$ cat src/rtl/counter_pkg.sv
// counter_pkg: shared direction and mode encodings for the counter family
package counter_pkg;
    localparam logic MODE_WRAP = 1'b0;
    localparam logic MODE_SAT  = 1'b1;
    localparam logic DIR_DOWN  = 1'b0;
    localparam logic DIR_UP    = 1'b1;
endpackage

$ cat src/rtl/tick_gen.sv
// tick_gen: enable-gated prescaler producing one tick every prescale+1 enabled cycles
module tick_gen #(
    parameter int prescale_bits = 4
) (
    input  logic                     clk,
    input  logic                     rst,
    input  logic                     en,
    input  logic                     restart,
    input  logic [prescale_bits-1:0] prescale,
    output logic                     tick
);
    localparam logic [prescale_bits-1:0] one = 1;
    logic [prescale_bits-1:0] psc;

    assign tick = en && (psc == prescale);

    // psc only returns to 0 on an exact match, so a lowered prescale free-runs to the top and wraps
    always_ff @(posedge clk or posedge rst) begin
        if (rst) psc <= '0;
        else if (restart) psc <= '0;
        else if (en) psc <= (psc == prescale) ? '0 : psc + one;
    end
endmodule

$ cat src/rtl/prog_counter.sv
// prog_counter: up/down counter with programmable limit, wrap/saturate, prescaler and overflow flag
module prog_counter
    import counter_pkg::*;
#(
    parameter int bits          = 8,
    parameter int prescale_bits = 4
) (
    input  logic                     clk,
    input  logic                     rst,
    input  logic                     en,
    input  logic                     clr,
    input  logic                     load,
    input  logic [bits-1:0]          load_val,
    input  logic                     up,
    input  logic                     mode,
    input  logic [bits-1:0]          limit,
    input  logic [prescale_bits-1:0] prescale,
    output logic [bits-1:0]          count,
    output logic                     done,
    output logic                     tc_pulse,
    output logic                     ovf
);
    localparam logic [bits-1:0] one = 1;
    logic            tick;
    logic            term;
    logic [bits-1:0] step_val;

    tick_gen #(.prescale_bits(prescale_bits)) u_tick (
        .clk(clk),
        .rst(rst),
        .en(en),
        .restart(clr | load),
        .prescale(prescale),
        .tick(tick)
    );

    assign term = (up == DIR_UP) ? (count >= limit) : (count == '0);
    assign done = term;

    // next count for a tick, including the wrap/saturate value at the terminal point
    always_comb begin
        step_val = (up == DIR_UP)
            ? (term ? ((mode == MODE_SAT) ? limit : '0) : count + one)
            : (term ? ((mode == MODE_SAT) ? '0 : limit) : count - one);
    end

    // count, pulse and sticky flag with priority clr > load > tick > hold
    always_ff @(posedge clk or posedge rst) begin
        if (rst) begin
            count    <= '0;
            tc_pulse <= 1'b0;
            ovf      <= 1'b0;
        end else if (clr) begin
            count    <= '0;
            tc_pulse <= 1'b0;
            ovf      <= 1'b0;
        end else if (load) begin
            count    <= load_val;
            tc_pulse <= 1'b0;
        end else if (tick) begin
            count    <= step_val;
            tc_pulse <= term;
            ovf      <= ovf | term;
        end else begin
            tc_pulse <= 1'b0;
        end
    end
endmodule
$ cat config.mk
export PLATFORM = asap7
export DESIGN_NAME = prog_counter
export DESIGN_NICKNAME = d
export VERILOG_FILES = /design/src/rtl/counter_pkg.sv /design/src/rtl/tick_gen.sv /design/src/rtl/prog_counter.sv
export SDC_FILE = /design/constraint.sdc
export NUM_CORES = 1
export LEC_CHECK = 0
export BUFFER_PORTS_ARGS = -buffer_cell BUFx2_ASAP7_75t_R
export CAP_MARGIN = 20
export CELL_PAD_IN_SITES_DETAIL_PLACEMENT = 2
export CELL_PAD_IN_SITES_GLOBAL_PLACEMENT = 2
export CORE_MARGIN = 2
export CORE_UTILIZATION = 37
export CORNER = TC
export DETAILED_ROUTE_END_ITERATION = 7
export PLACE_DENSITY_LB_ADDON = 0.1
export SLEW_MARGIN = 10
export SYNTH_ARGS = -nofsm -noshare
export SYNTH_HDL_FRONTEND = slang
export SYNTH_SLANG_ARGS = --single-unit
export TNS_END_PERCENT = 30
$ cat constraint.sdc
# times in ps, capacitances in fF
create_clock -name clk -period 710 [get_ports clk]
set_clock_uncertainty 10 [all_clocks]
set_input_delay 177.5 -clock clk [delete_from_list [all_inputs] [get_ports clk]]
set_output_delay 177.5 -clock clk [all_outputs]
set_load 1 [all_outputs]
# == After elaboration in Yosys (flattened, before gate mapping) ==
# Cells that the tools add are included.
# op_classes
eq_ne,2
mux,18
shift,0
reduce_logical,6
addsub,3
multipliers,0
order_cmp,1
div_mod_pow,0
bitwise,2
# ops
operator,n
8-bit two-way mux,8
4-bit two-way mux,3
8-bit by 1-bit adder with 8-bit output (second input constant),1
8-bit >= comparator,1
8-bit logical NOT,1
8-bit by 1-bit subtractor with 8-bit output (second input constant),1
1-bit two-way mux,7
4-bit by 1-bit adder with 4-bit output (second input constant),1
4-bit == test,1
2-bit nonzero test,2
3-bit nonzero test,1
2-bit inequality test (second input constant),1
1-bit bitwise OR,2
2-bit AND reduction,1
1-bit logical AND,1
# word_totals
latch_bits,0
wordCells,36
ramBits,0
inputBits,27
romBits,0
out_inout_bits,11
memories,0
ff_bits,14

# == Logic depth before layout (Yosys ltp) ==
# Gate-level depths: netlist of run 1.
# logic_depth
ltp_word,7
depth_mapped,9
depth_no_buf,7

# == Modules after synthesis ==
# A second synthesis of run 1 with hierarchy kept.
# hier_totals
cells_unflattened,183
area_unflattened_um2,22.132
# by_module_without_submodules
module,seq_area_each_um2,cells_each,n_inst,area_per_inst_um2
prog_counter,3.791,156,1,18.210
tick_gen,1.516,27,1,3.922

# == Least setup slack after synthesis of run 1 ==
# OpenSTA, ideal clock, no wires.
# synth_path
path_kind,in2out
from,input limit[0]
to,output done
stages,6
arrival_time_ps,337.7
path_slack_ps,184.8
required_time_ps,522.5
path_buffers,1
path_cell_list,OA211x2 > OA22x2 > MAJx2 > OA22x2 > BUFx3 > INVx2
# synth_via
elab_chain_len,2
# synth_lines
item,line_no,rtl
"start, declared",prog_counter.sv:16,"input logic [bits-1:0] limit,"
8-bit >= comparator,prog_counter.sv:37,assign term = (up == DIR_UP) ? (count >= limit) : (count == '0);
1-bit two-way mux,prog_counter.sv:37,
"end, declared",prog_counter.sv:19,"output logic done,"
# Every way passes these cells.

# == Worst setup path in the final report of run 1 ==
# layout_path
from,input limit[6]
to,output done
# The elaborated chain is that of the path after synthesis.

==> impl_results.md, run 1 <==
* CTS sink count at 14
* Die Wd at 11.64 um
* Final core area utilization at 0.4706
* Worst skew pair latency at 43 ps
* Cell row count at 27
* Grt ovf at 0
* DRC at 0
* Inserted Diodes at 0
* Seq cells post-synth at 14
* Max H-tree Level at 1
* Sw Share at 0.4038
* Number of DRC markers in iteration 0 at 51
* Total GRT Usage at 0.05469
* Die area at 135.5 um^2
* Mapped cell area at 21.61 um^2
* Avg Cell Area, Syn at 0.1228 um^2
* Starting Density at 0.3921
* First-pass GRT wire length at 965 um
* Tightest Pin Transition at 124.2 ps
* Status: finished clean
* Via Count at 1836
* Maximum vdd ir drop at 384.5 uV
* Highest Clock Rate at 1.765 GHz
* Final WL at 605 um
* Area grow syn2layout at 20.04%
* Final-report setup violation count at 0
* Cts repair resizes at 0
* Dpl hpwl at 505 um
* Fin crit share at 0.7980
* Yosys warning count at 1
* Share of total power in combinational logic at 0.521
* # IOs at 38
* Relative slew slack at 0.6119
* Fin Setup TNS at 0 ps
* CP required at 523 ps
* Net Sw Power at 0.02608 mW
* GP Congestion at 0.5200
* Router iterations before antenna repair at 3
* CORE AREA at 55.11 um^2
* Worst setup EP type: output port
* DR WL/cell at 2.200 um
* Internal power at 0.03849 mW
* WP data arrival at 379 ps
* Final Hold Fails at 0
* Mapped Cells at 176
* Fin crit period at 566.6 ps
* Tightest Hold Check Type: register to register
* CP startpoint kind: input pin
* M3 WL at 303 um
* Vias in the first global route at 1860
* Max-Cap Viols at 0
* Die Span Y at 11.64 um
* I/O Buffers at 37
* Pwr Density at 2490 mW/mm^2
* Layout cell share with drive strength beyond 1 at 0.4661
* Clk Tree Root Cell: BUFx2
* Setup CP Type: input pin to output port
* Clock share of power at 0.182
* Wire length on M2 at 234 um
* Ys flop type: DFFASRHQNx1
* Final ANT Viol Nets at 0
* Register area share after synthesis at 0.2456
* Post-synth top area cell: DFFASRHQNx1
* M4 wire len at 42 um
* CTS tree: done
* Lkg Pwr at 18.36 nW
* Yosys top cell area share at 0.2456
* Hold Buf Count CTS at 0
* Post-synth ARST share at 1.000
* Nets at 250
* Final-report max-slew violation count at 0
* Flop2flop setup slack at 335 ps
* Synth cell types at 31
* Maximum number of pins on one net before global-route repair at 15
* Seq pwr share at 0.297
* CTS Buf Count at 3
* CP Max Fanout at 13
* DR vias/cell at 6.676
* Filler Cell Count at 392
* RSZ-0062 raised after global routing: false
* Clk buf depth at 2
* Clock slew at reported path FFs at 26 ps
* Setup fix buffers added after clock tree synthesis at 0
* Area contributors post-synth: DFFASRHQNx1 (25%), XNOR2x2 (9.6%), OA21x2 (5.7%)
==> synth_stat cells, types with 3 or more instances <==
| master | count |
|---|---|
| INVx1 | 21 |
| DFFASRHQNx1 | 14 |
| XNOR2x2 | 13 |
| AND3x1 | 12 |
| OA21x2 | 12 |
| AND2x2 | 11 |
| AO21x1 | 9 |
| AO221x1 | 8 |
| OR2x2 | 8 |
| NOR2x1 | 7 |
| NAND2x1 | 6 |
| OA211x2 | 6 |
| AO22x1 | 5 |
| OAI21x1 | 5 |
| OR3x1 | 5 |
| AO32x1 | 4 |
| BUFx2 | 4 |
| XOR2x2 | 4 |
| MAJx2 | 3 |
| OR4x1 | 3 |
==> sequential cells by signal (all words and copies together), names as in the netlist <==
name and flops:
count 8, u_tick.psc 4, tc_pulse 1, ovf 1
==> worst max-delay path: stages <==
cell     delay, ps
BUFx2           20
OR2x2           25
MAJx2           27
OA211x2         41
OA22x2          45
INVx2           19
BUFx2           22
==> per-layer routing <==
metal,vias to the layer above,part of all wire,GRT usage
M6,0,0,0
M3,88,0.50,0.1164
M1,704,-,-
M4,23,0.069,0.01350
M2,1021,0.39,0.1147
M7,-,0,0
M5,0,0.041,0.01869
==> path summary, 6_finish.rpt <==
path / from / endpoint / depth (start not counted)
max: limit[6] / done / 7
min in group asynchronous: rst / ovf / 2
max reg2reg: count[1] / count[7] / 7
min: ovf / ovf / 2
max in group asynchronous: rst / u_tick.psc[0] / 2
min reg2reg: ovf / ovf / 2
==> logic make-up (layout without fill, tap and decap cells) <==
| family | count (synthesis) | count (layout) | synth area share |
|---|---|---|---|
| AND/OR/NAND/NOR | 57 | 57 | 0.2382 |
| AO/OA/AOI/OAI | 54 | 54 | 0.2908 |
| buffers and inverters | 30 | 62 | 0.07895 |
| XOR/XNOR | 17 | 17 | 0.1262 |
| flip-flops | 14 | 14 | 0.2456 |
| adder cells (fa/ha/maj) | 3 | 3 | 0.01822 |
| other | 1 | 14 | 0.002024 |
==> cells in the final DEF (no fill, tap or decap), types with 3 or more instances in the layout <==
| cell | Yosys | layout |
|---|---|---|
| AO22x1 | 5 | 5 |
| BUFx2 | 4 | 40 |
| OR4x1 | 3 | 3 |
| OA21x2 | 12 | 12 |
| AO221x1 | 8 | 8 |
| OAI21x1 | 5 | 5 |
| AND2x2 | 11 | 11 |
| DFFASRHQNx1 | 14 | 14 |
| TIEHIx1 | 1 | 14 |
| INVx1 | 21 | 21 |
| NOR2x1 | 7 | 7 |
| OA211x2 | 6 | 6 |
| MAJx2 | 3 | 3 |
| XNOR2x2 | 13 | 13 |
| OR2x2 | 8 | 8 |
| NAND2x1 | 6 | 6 |
| AO32x1 | 4 | 4 |
| OR3x1 | 5 | 5 |
| XOR2x2 | 4 | 4 |
| AO21x1 | 9 | 9 |
| AND3x1 | 12 | 12 |
==> area by class of cell <==
| class | count | area [um^2] | area share |
|---|---|---|---|
| multi-input cells | 131 | 14.55 | 0.5610 |
| clock buffers | 3 | 0.2187 | 0.008432 |
| flip-flops and latches | 14 | 5.307 | 0.2046 |
| inverters | 22 | 0.9769 | 0.03766 |
| well taps | 54 | 1.575 | 0.06071 |
| repair buffers | 37 | 2.697 | 0.1040 |
| tie cells | 14 | 0.6124 | 0.02361 |
==> metrics by stage <==
step           std cells  area [um^2]  total power, mW  hold slack (ps)  setup WS, ps
6_report             275        25.94          0.06459            63.37         143.4
5_1_grt              275        25.94          0.06753            68.40         138.4
2_1_floorplan        189        22.18          0.04643            64.00         184.8
3_5_place_dp         272        25.72          0.05333            66.45         145.6
4_1_cts              275        25.94          0.06486            65.81         145.5
3_3_place_gp         272        25.72          0.05279            62.91         148.1
==> power groups by stage <==
stage	Sequential [mW]	Clock [mW]	Combinational, mW
floorplan	0.0179	0	0.0285
global placement	0.0196	0	0.0332
detailed placement	0.0196	0	0.0337
CTS	0.0192	0.0119	0.0338
global route	0.0194	0.0128	0.0354
finish	0.0192	0.0118	0.0336
No activity file was read; power rests on OpenSTA's default activity.
==> run 2: changes to the inputs <==
Settings changed: CORE_UTILIZATION 37 to 31.
Clock period 710 ps to 490 ps, I/O delays scaled along.
==> run 2 against run 1 <==
- sequential share of layout area down 0.34 points
- sequential cell count is the same
- count of clock-buffer cells in the layout rose by 1
- clock power up 110%
- die area increased by 13%
- design area is 1.7% higher
==> impl_results.md, run 2 (synthesized netlist as in run 1, its figures left out) <==
* Status: finished clean (unchanged)
* Cell Chain, Critical Path: AND4x1 > AOI21x1 > OR4x1 > OA22x2 > INVx2 > BUFx2 (was BUFx2 > OR2x2 > MAJx2 > OA211x2 > OA22x2 > INVx2 > BUFx2)
* Total power draw at 0.1025 mW (was 0.06459 mW)
* Finished Layout Cells at 283 (was 275)
* Top Registers: count: 8 flops, u_tick.psc: 4 flops (unchanged)
* Die Span Y at 12.35 um (was 11.64 um)
* DR WL/cell at 2.290 um (was 2.200 um)
* CP max stage cell: DFFASRHQNx1 (was OA22x2)
* Router iterations before antenna repair at 4 (was 3)
* Tightest Hold Check Type: register to register (unchanged)
* # IOs at 38 (unchanged)
* CORE AREA at 66.92 um^2 (was 55.11 um^2)
* Most common cell after layout, fill and taps aside: BUFx2 (unchanged)
* WP data arrival at 322 ps (was 379 ps)
* Clk buf depth at 2 (unchanged)
* Final ANT Viol Nets at 0 (unchanged)
* Most frequent cells in the layout: BUFx2 (40), INVx1 (21), DFFASRHQNx1 (14), TIEHIx1 (14), XNOR2x2 (13) (unchanged)
* CTS tree: done (unchanged)
* Inserted Diodes at 0 (unchanged)
* Footprint of the multi-input gates at 14.55 um^2 (unchanged)
* Starting Density at 0.3229 (was 0.3921)
* Final WL at 648 um (was 605 um)
* Nets at 251 (was 250)
* Area grow syn2layout at 22.06% (was 20.04%)
* Fin crit share at 0.9273
* Clock slew at reported path FFs at 29 ps (was 26 ps)
* Die area at 152.5 um^2 (was 135.5 um^2)
* Max H-tree Level at 1 (unchanged)
* CTS Buf Count at 3 (unchanged)
* DP Cell Count at 279 (was 272)
* Tightest Pin Transition at 126.2 ps (was 124.2 ps)
* First-pass GRT wire length at 1016 um (was 965 um)
* Number of DRC markers in iteration 0 at 70 (was 51)
* Reg with most FFs: count (unchanged)
* Setup CP Type: register to output port (was input pin to output port)
* Reg area at 5.307 um^2 (unchanged)
* Final Hold Fails at 0 (unchanged)
* DR vias/cell at 6.572 (was 6.676)
* Max-Cap Viols at 0 (unchanged)
* CP Max Fanout at 8 (was 13)
* CP required at 358 ps (was 523 ps)
* Final-report setup violation count at 0 (unchanged)
* Grt ovf at 0 (unchanged)
* Final-report max-slew violation count at 0 (unchanged)
* Hold Buf Count CTS at 0 (unchanged)
* Maximum number of pins on one net before global-route repair at 15 (unchanged)
* Layout cell share with drive strength beyond 1 at 0.4709 (was 0.4661)
* Worst skew pair latency at 45 ps (was 43 ps)
* Setup fix buffers added after clock tree synthesis at 0 (unchanged)
* CTS sink count at 14 (unchanged)
* CP top delay family: simple AND/OR/NAND/NOR gates (was compound AO/OA/AOI/OAI gates)
* Fin Setup TNS at 0 ps (unchanged)
* Cts repair resizes at 0 (unchanged)
* I/O Buffers at 37 (unchanged)
* Maximum vdd ir drop at 811.4 uV (was 384.5 uV)
* Filler Cell Count at 448 (was 392)
* Lkg Pwr at 18.71 nW (was 18.36 nW)
* Highest Clock Rate at 2.201 GHz
* Worst Path Buf+Inv at 2 (was 3)
* Fin crit period at 454.4 ps
* Max incr delay on CP at 91 ps (was 45 ps)
* CP startpoint kind: register (was input pin)
* DRC at 0 (unchanged)
* Die Wd at 12.35 um (was 11.64 um)
* GP Congestion at 0.5526 (was 0.5200)
* RSZ-0062 raised after global routing: false (unchanged)
* Via Count at 1860 (was 1836)
* Relative slew slack at 0.6058 (was 0.6119)
* Flip-flop count of the largest register, all copies and words added at 8 (unchanged)
* Pwr Density at 3886 mW/mm^2 (was 2490 mW/mm^2)
* Dpl hpwl at 534.5 um (was 505 um)
* Worst setup EP type: output port (unchanged)
* Total GRT Usage at 0.05180 (was 0.05469)
* Vias in the first global route at 1911 (was 1860)
* Cell row count at 30 (was 27)
* Clk Tree Root Cell: BUFx2 (unchanged)
-- run 2: cell types whose count changed in the layout (fill, tap and decap cells not counted), sizes merged --
cell  change
BUF       +2
-- run 2: worst register-to-register path, delay by kind of cell (launching register included) --
family,cells,stage delay [ps]
and+or+nand+nor,3,134
AOI/OAI and AO/OA,4,119
DFF,1,91
buffers and inverters,1,29
-- run 2: area by class of cell --
| class | count | area share |
|---|---|---|
| clock buffer | 4 | 0.01493 |
| inverter | 22 | 0.03704 |
| multi-input combinational | 131 | 0.5517 |
| sequential | 14 | 0.2012 |
| tap | 60 | 0.06634 |
| tie | 14 | 0.02322 |
| timing repair buffer | 38 | 0.1056 |
-- run 2: per-stage QoR --
step / setup slack (ps) / area, um^2 / hold WS [ps] / util
5_1_grt: 26.57 / 26.38 / 66.99 / 0.3941
2_1_floorplan: 74.78 / 22.18 / 64.00 / -
3_5_place_dp: 57.69 / 25.98 / 64.07 / 0.3882
3_3_place_gp: 59.76 / 25.98 / 62.89 / 0.3882
6_report: 35.62 / 26.38 / 62.13 / 0.3941
4_1_cts: 38.05 / 26.38 / 62.89 / 0.3941
-- run 2: final timing paths --
kind | slack, ps | start | to | depth (start not counted)
min in group asynchronous | 92 | rst | count[2] | 2
max | 36 | count[0] | done | 6
max reg2reg | 106 | count[0] | count[7] | 8
max in group asynchronous | 350 | rst | count[5] | 2
min reg2reg | 62 | ovf | ovf | 2
min | 62 | ovf | ovf | 2
-- run 2: power by group --
part           total [mW]  switching, mW  internal (mW)
Combinational      0.0496         0.0229         0.0267
Clock              0.0252         0.0121         0.0131
Sequential         0.0278        0.00466         0.0231
-- run 2: layer usage --
layer	global-route usage	wire [um]	share of wire	vias up
M1	-	-	-	707
M2	0.1082	248	0.38	1028
M3	0.1102	318	0.49	101
M4	0.01184	49	0.076	24
M5	0.01968	32	0.049	0
M6	0	0	0	0
M7	0	0	0	-
==> run 3: changes to the inputs <==
Settings changed: CORE_ASPECT_RATIO from default to 1.75.
==> run 3 against run 2 <==
- sequential cell count stayed put
- sequential share of layout area is 0.50 points lower
- largest power group unchanged
- highest routed layer unchanged
- count of clock-buffer cells in the layout stayed put
- critical endpoint unchanged
- largest cell class unchanged
- clock power is 18% higher
- setup slack better by 3.0 ps
- sequential power hardly changed
- critical path type unchanged
- core utilization is 0.91 points higher
- worst hold slack better by 0.31 ps
- first-iteration DRC count is 10% lower
- critical path depth stayed put
==> impl_results.md, run 3 (synthesized netlist as in run 1, its figures left out) <==
* Status: finished clean (unchanged)
* Die area at 155.1 um^2 (was 152.5 um^2)
* Die Span Y at 15.04 um (was 12.35 um)
* Starting Density at 0.3222 (was 0.3229)
* Nets at 251 (unchanged)
* Top Registers: count: 8 flops, u_tick.psc: 4 flops (unchanged)
* Number of DRC markers in iteration 0 at 63 (was 70)
* Cell row count at 40 (was 30)
* Cts repair resizes at 0 (unchanged)
* Layout cell share with drive strength beyond 1 at 0.4709 (unchanged)
* Dpl hpwl at 551 um (was 534.5 um)
* Final-report setup violation count at 0 (unchanged)
* Most common cell after layout, fill and taps aside: BUFx2 (unchanged)
* Clk Tree Root Cell: BUFx4 (was BUFx2)
* CORE AREA at 67.07 um^2 (was 66.92 um^2)
* Sw Share at 0.3671 (was 0.3861)
* Final Hold Fails at 0 (unchanged)
* Clock slew at reported path FFs at 19 ps (was 29 ps)
* Internal power at 0.06773 mW (was 0.06290 mW)
* Fin Setup TNS at 0 ps (unchanged)
* Footprint of the multi-input gates at 14.55 um^2 (unchanged)
* Worst hold stages at 2 (unchanged)
* Grt ovf at 0 (unchanged)
* CTS Buf Count at 3 (unchanged)
* Worst setup EP type: output port (unchanged)
* Tightest Pin Transition at 128.4 ps (was 126.2 ps)
* Max-Cap Viols at 0 (unchanged)
* Lkg Pwr at 18.87 nW (was 18.71 nW)
* Fin crit period at 451.4 ps (was 454.4 ps)
* Pre-CTS setup slack at 56.17 ps (was 57.69 ps)
* Worst r2r src: count[5] (was count[0])
* Reg area at 5.307 um^2 (unchanged)
* DR WL/cell at 2.135 um (was 2.290 um)
* Worst Reg2Reg Path Length in Cells at 8 (unchanged)
* Area grow syn2layout at 25.17% (was 22.06%)
* CTS sink count at 14 (unchanged)
* Reg with most FFs: count (unchanged)
* Worst skew pair latency at 50 ps (was 45 ps)
* CTS tree: done (unchanged)
* Net Sw Power at 0.03930 mW (was 0.03957 mW)
* Hold Buf Count CTS at 0 (unchanged)
* Fin worst setup slack at 38.60 ps (was 35.62 ps)
* Final-report max-slew violation count at 0 (unchanged)
* Max H-tree Level at 1 (unchanged)
* Flip-flop count of the largest register, all copies and words added at 8 (unchanged)
* Setup fix buffers added after clock tree synthesis at 0 (unchanged)
* RSZ-0062 raised after global routing: false (unchanged)
* Highest Clock Rate at 2.215 GHz (was 2.201 GHz)
* Hold_ws at 62.44 ps (was 62.13 ps)
* DR vias/cell at 5.861 (was 6.572)
* Total power draw at 0.1071 mW (was 0.1025 mW)
* Seq pwr share at 0.258 (was 0.271)
* I/O Buffers at 37 (unchanged)
* Die Wd at 10.31 um (was 12.35 um)
* Inserted Diodes at 0 (unchanged)
* GP Congestion at 0.5337 (was 0.5526)
* Most frequent cells in the layout: BUFx2 (37), INVx1 (21), DFFASRHQNx1 (14), TIEHIx1 (14), XNOR2x2 (13) (was BUFx2 (40), INVx1 (21), DFFASRHQNx1 (14), TIEHIx1 (14), XNOR2x2 (13))
* Flop2flop setup slack at 112 ps (was 106 ps)
* Clk buf depth at 2 (unchanged)
* Setup CP Type: register to output port (unchanged)
* DRC at 0 (unchanged)
* Final WL at 647 um (was 648 um)
* Router iterations before antenna repair at 4 (unchanged)
* Fin crit share at 0.9212 (was 0.9273)
* First-pass GRT wire length at 997 um (was 1016 um)
* CP Max Fanout at 10 (was 8)
* CP startpoint kind: register (unchanged)
* Vias in the first global route at 1862 (was 1911)
* WP data arrival at 319 ps (was 322 ps)
* Hold path start: ovf (unchanged)
* Pwr Density at 3958 mW/mm^2 (was 3886 mW/mm^2)
* Clock share of power at 0.278 (was 0.245)
* CP required at 358 ps (about the same)
* Maximum number of pins on one net before global-route repair at 15 (unchanged)
* End of the worst hold path: ovf (unchanged)
* Relative slew slack at 0.5986 (was 0.6058)
* Total GRT Usage at 0.05079 (was 0.05180)
* Tightest Hold Check Type: register to register (unchanged)
* # IOs at 38 (unchanged)
* R2r endpoint: count[7] (unchanged)
* Final ANT Viol Nets at 0 (unchanged)
* Filler Cell Count at 455 (was 448)
* Via Count at 1776 (was 1860)
* Maximum vdd ir drop at 887.9 uV (was 811.4 uV)
* Share of total power in combinational logic at 0.464 (was 0.484)
## run 3: cell count changes in the layout (fill, tap and decap cells not counted)
cell | previous run | this run
BUFx2 | 40 | 37
BUFx4 | 0 | 3
## run 3: cell type report
| class | instances | area share |
|---|---|---|
| inverter | 22 | 0.03612 |
| multi-input combinational | 131 | 0.5380 |
| timing repair buffer | 38 | 0.1030 |
| tie | 14 | 0.02264 |
| clock buffer | 4 | 0.01779 |
| sequential | 14 | 0.1962 |
| tap | 80 | 0.08625 |
## run 3: metrics by stage
step	util	std cells	area [um^2]
after floorplan	-	189	22.18
after global placement	0.3961	299	26.56
after detailed placement	0.3961	299	26.56
after CTS	0.4033	303	27.05
after global routing	0.4033	303	27.05
final	0.4033	303	27.05
## run 3: critical path: stages, from the launching register on
cell         delay [ps]
DFFASRHQNx1          99
AND4x2               54
AOI21x1              13
OR4x1                36
OA22x2               30
INVx2                13
BUFx2                21
## run 3: worst max path at each step
stage | start | end | slack [ps] | cells past startpoint
2_1_floorplan | limit[0] | done | 75 | 6
3_5_place_dp | limit[6] | done | 56 | 7
6_report | count[5] | done | 39 | 6
3_3_place_gp | limit[6] | done | 60 | 7
4_1_cts | count[5] | done | 38 | 6
5_1_grt | count[5] | done | 29 | 6
## run 3: layer usage
metal	vias to the layer above	routed length [um]	track usage
M7	-	0	0
M4	22	27	0.009924
M3	61	367	0.1233
M1	707	-	-
M5	0	34	0.02380
M6	0	0	0
M2	986	217	0.08620
## run 3: power by group through the flow
stage                     Clock [mW]  Sequential, mW  Combinational, mW
final                         0.0298          0.0276             0.0496
after global routing          0.0315          0.0279             0.0523
after CTS                     0.0307          0.0276             0.0501
after detailed placement           0          0.0282             0.0500
after global placement             0          0.0282             0.0494
after floorplan                    0          0.0260             0.0413
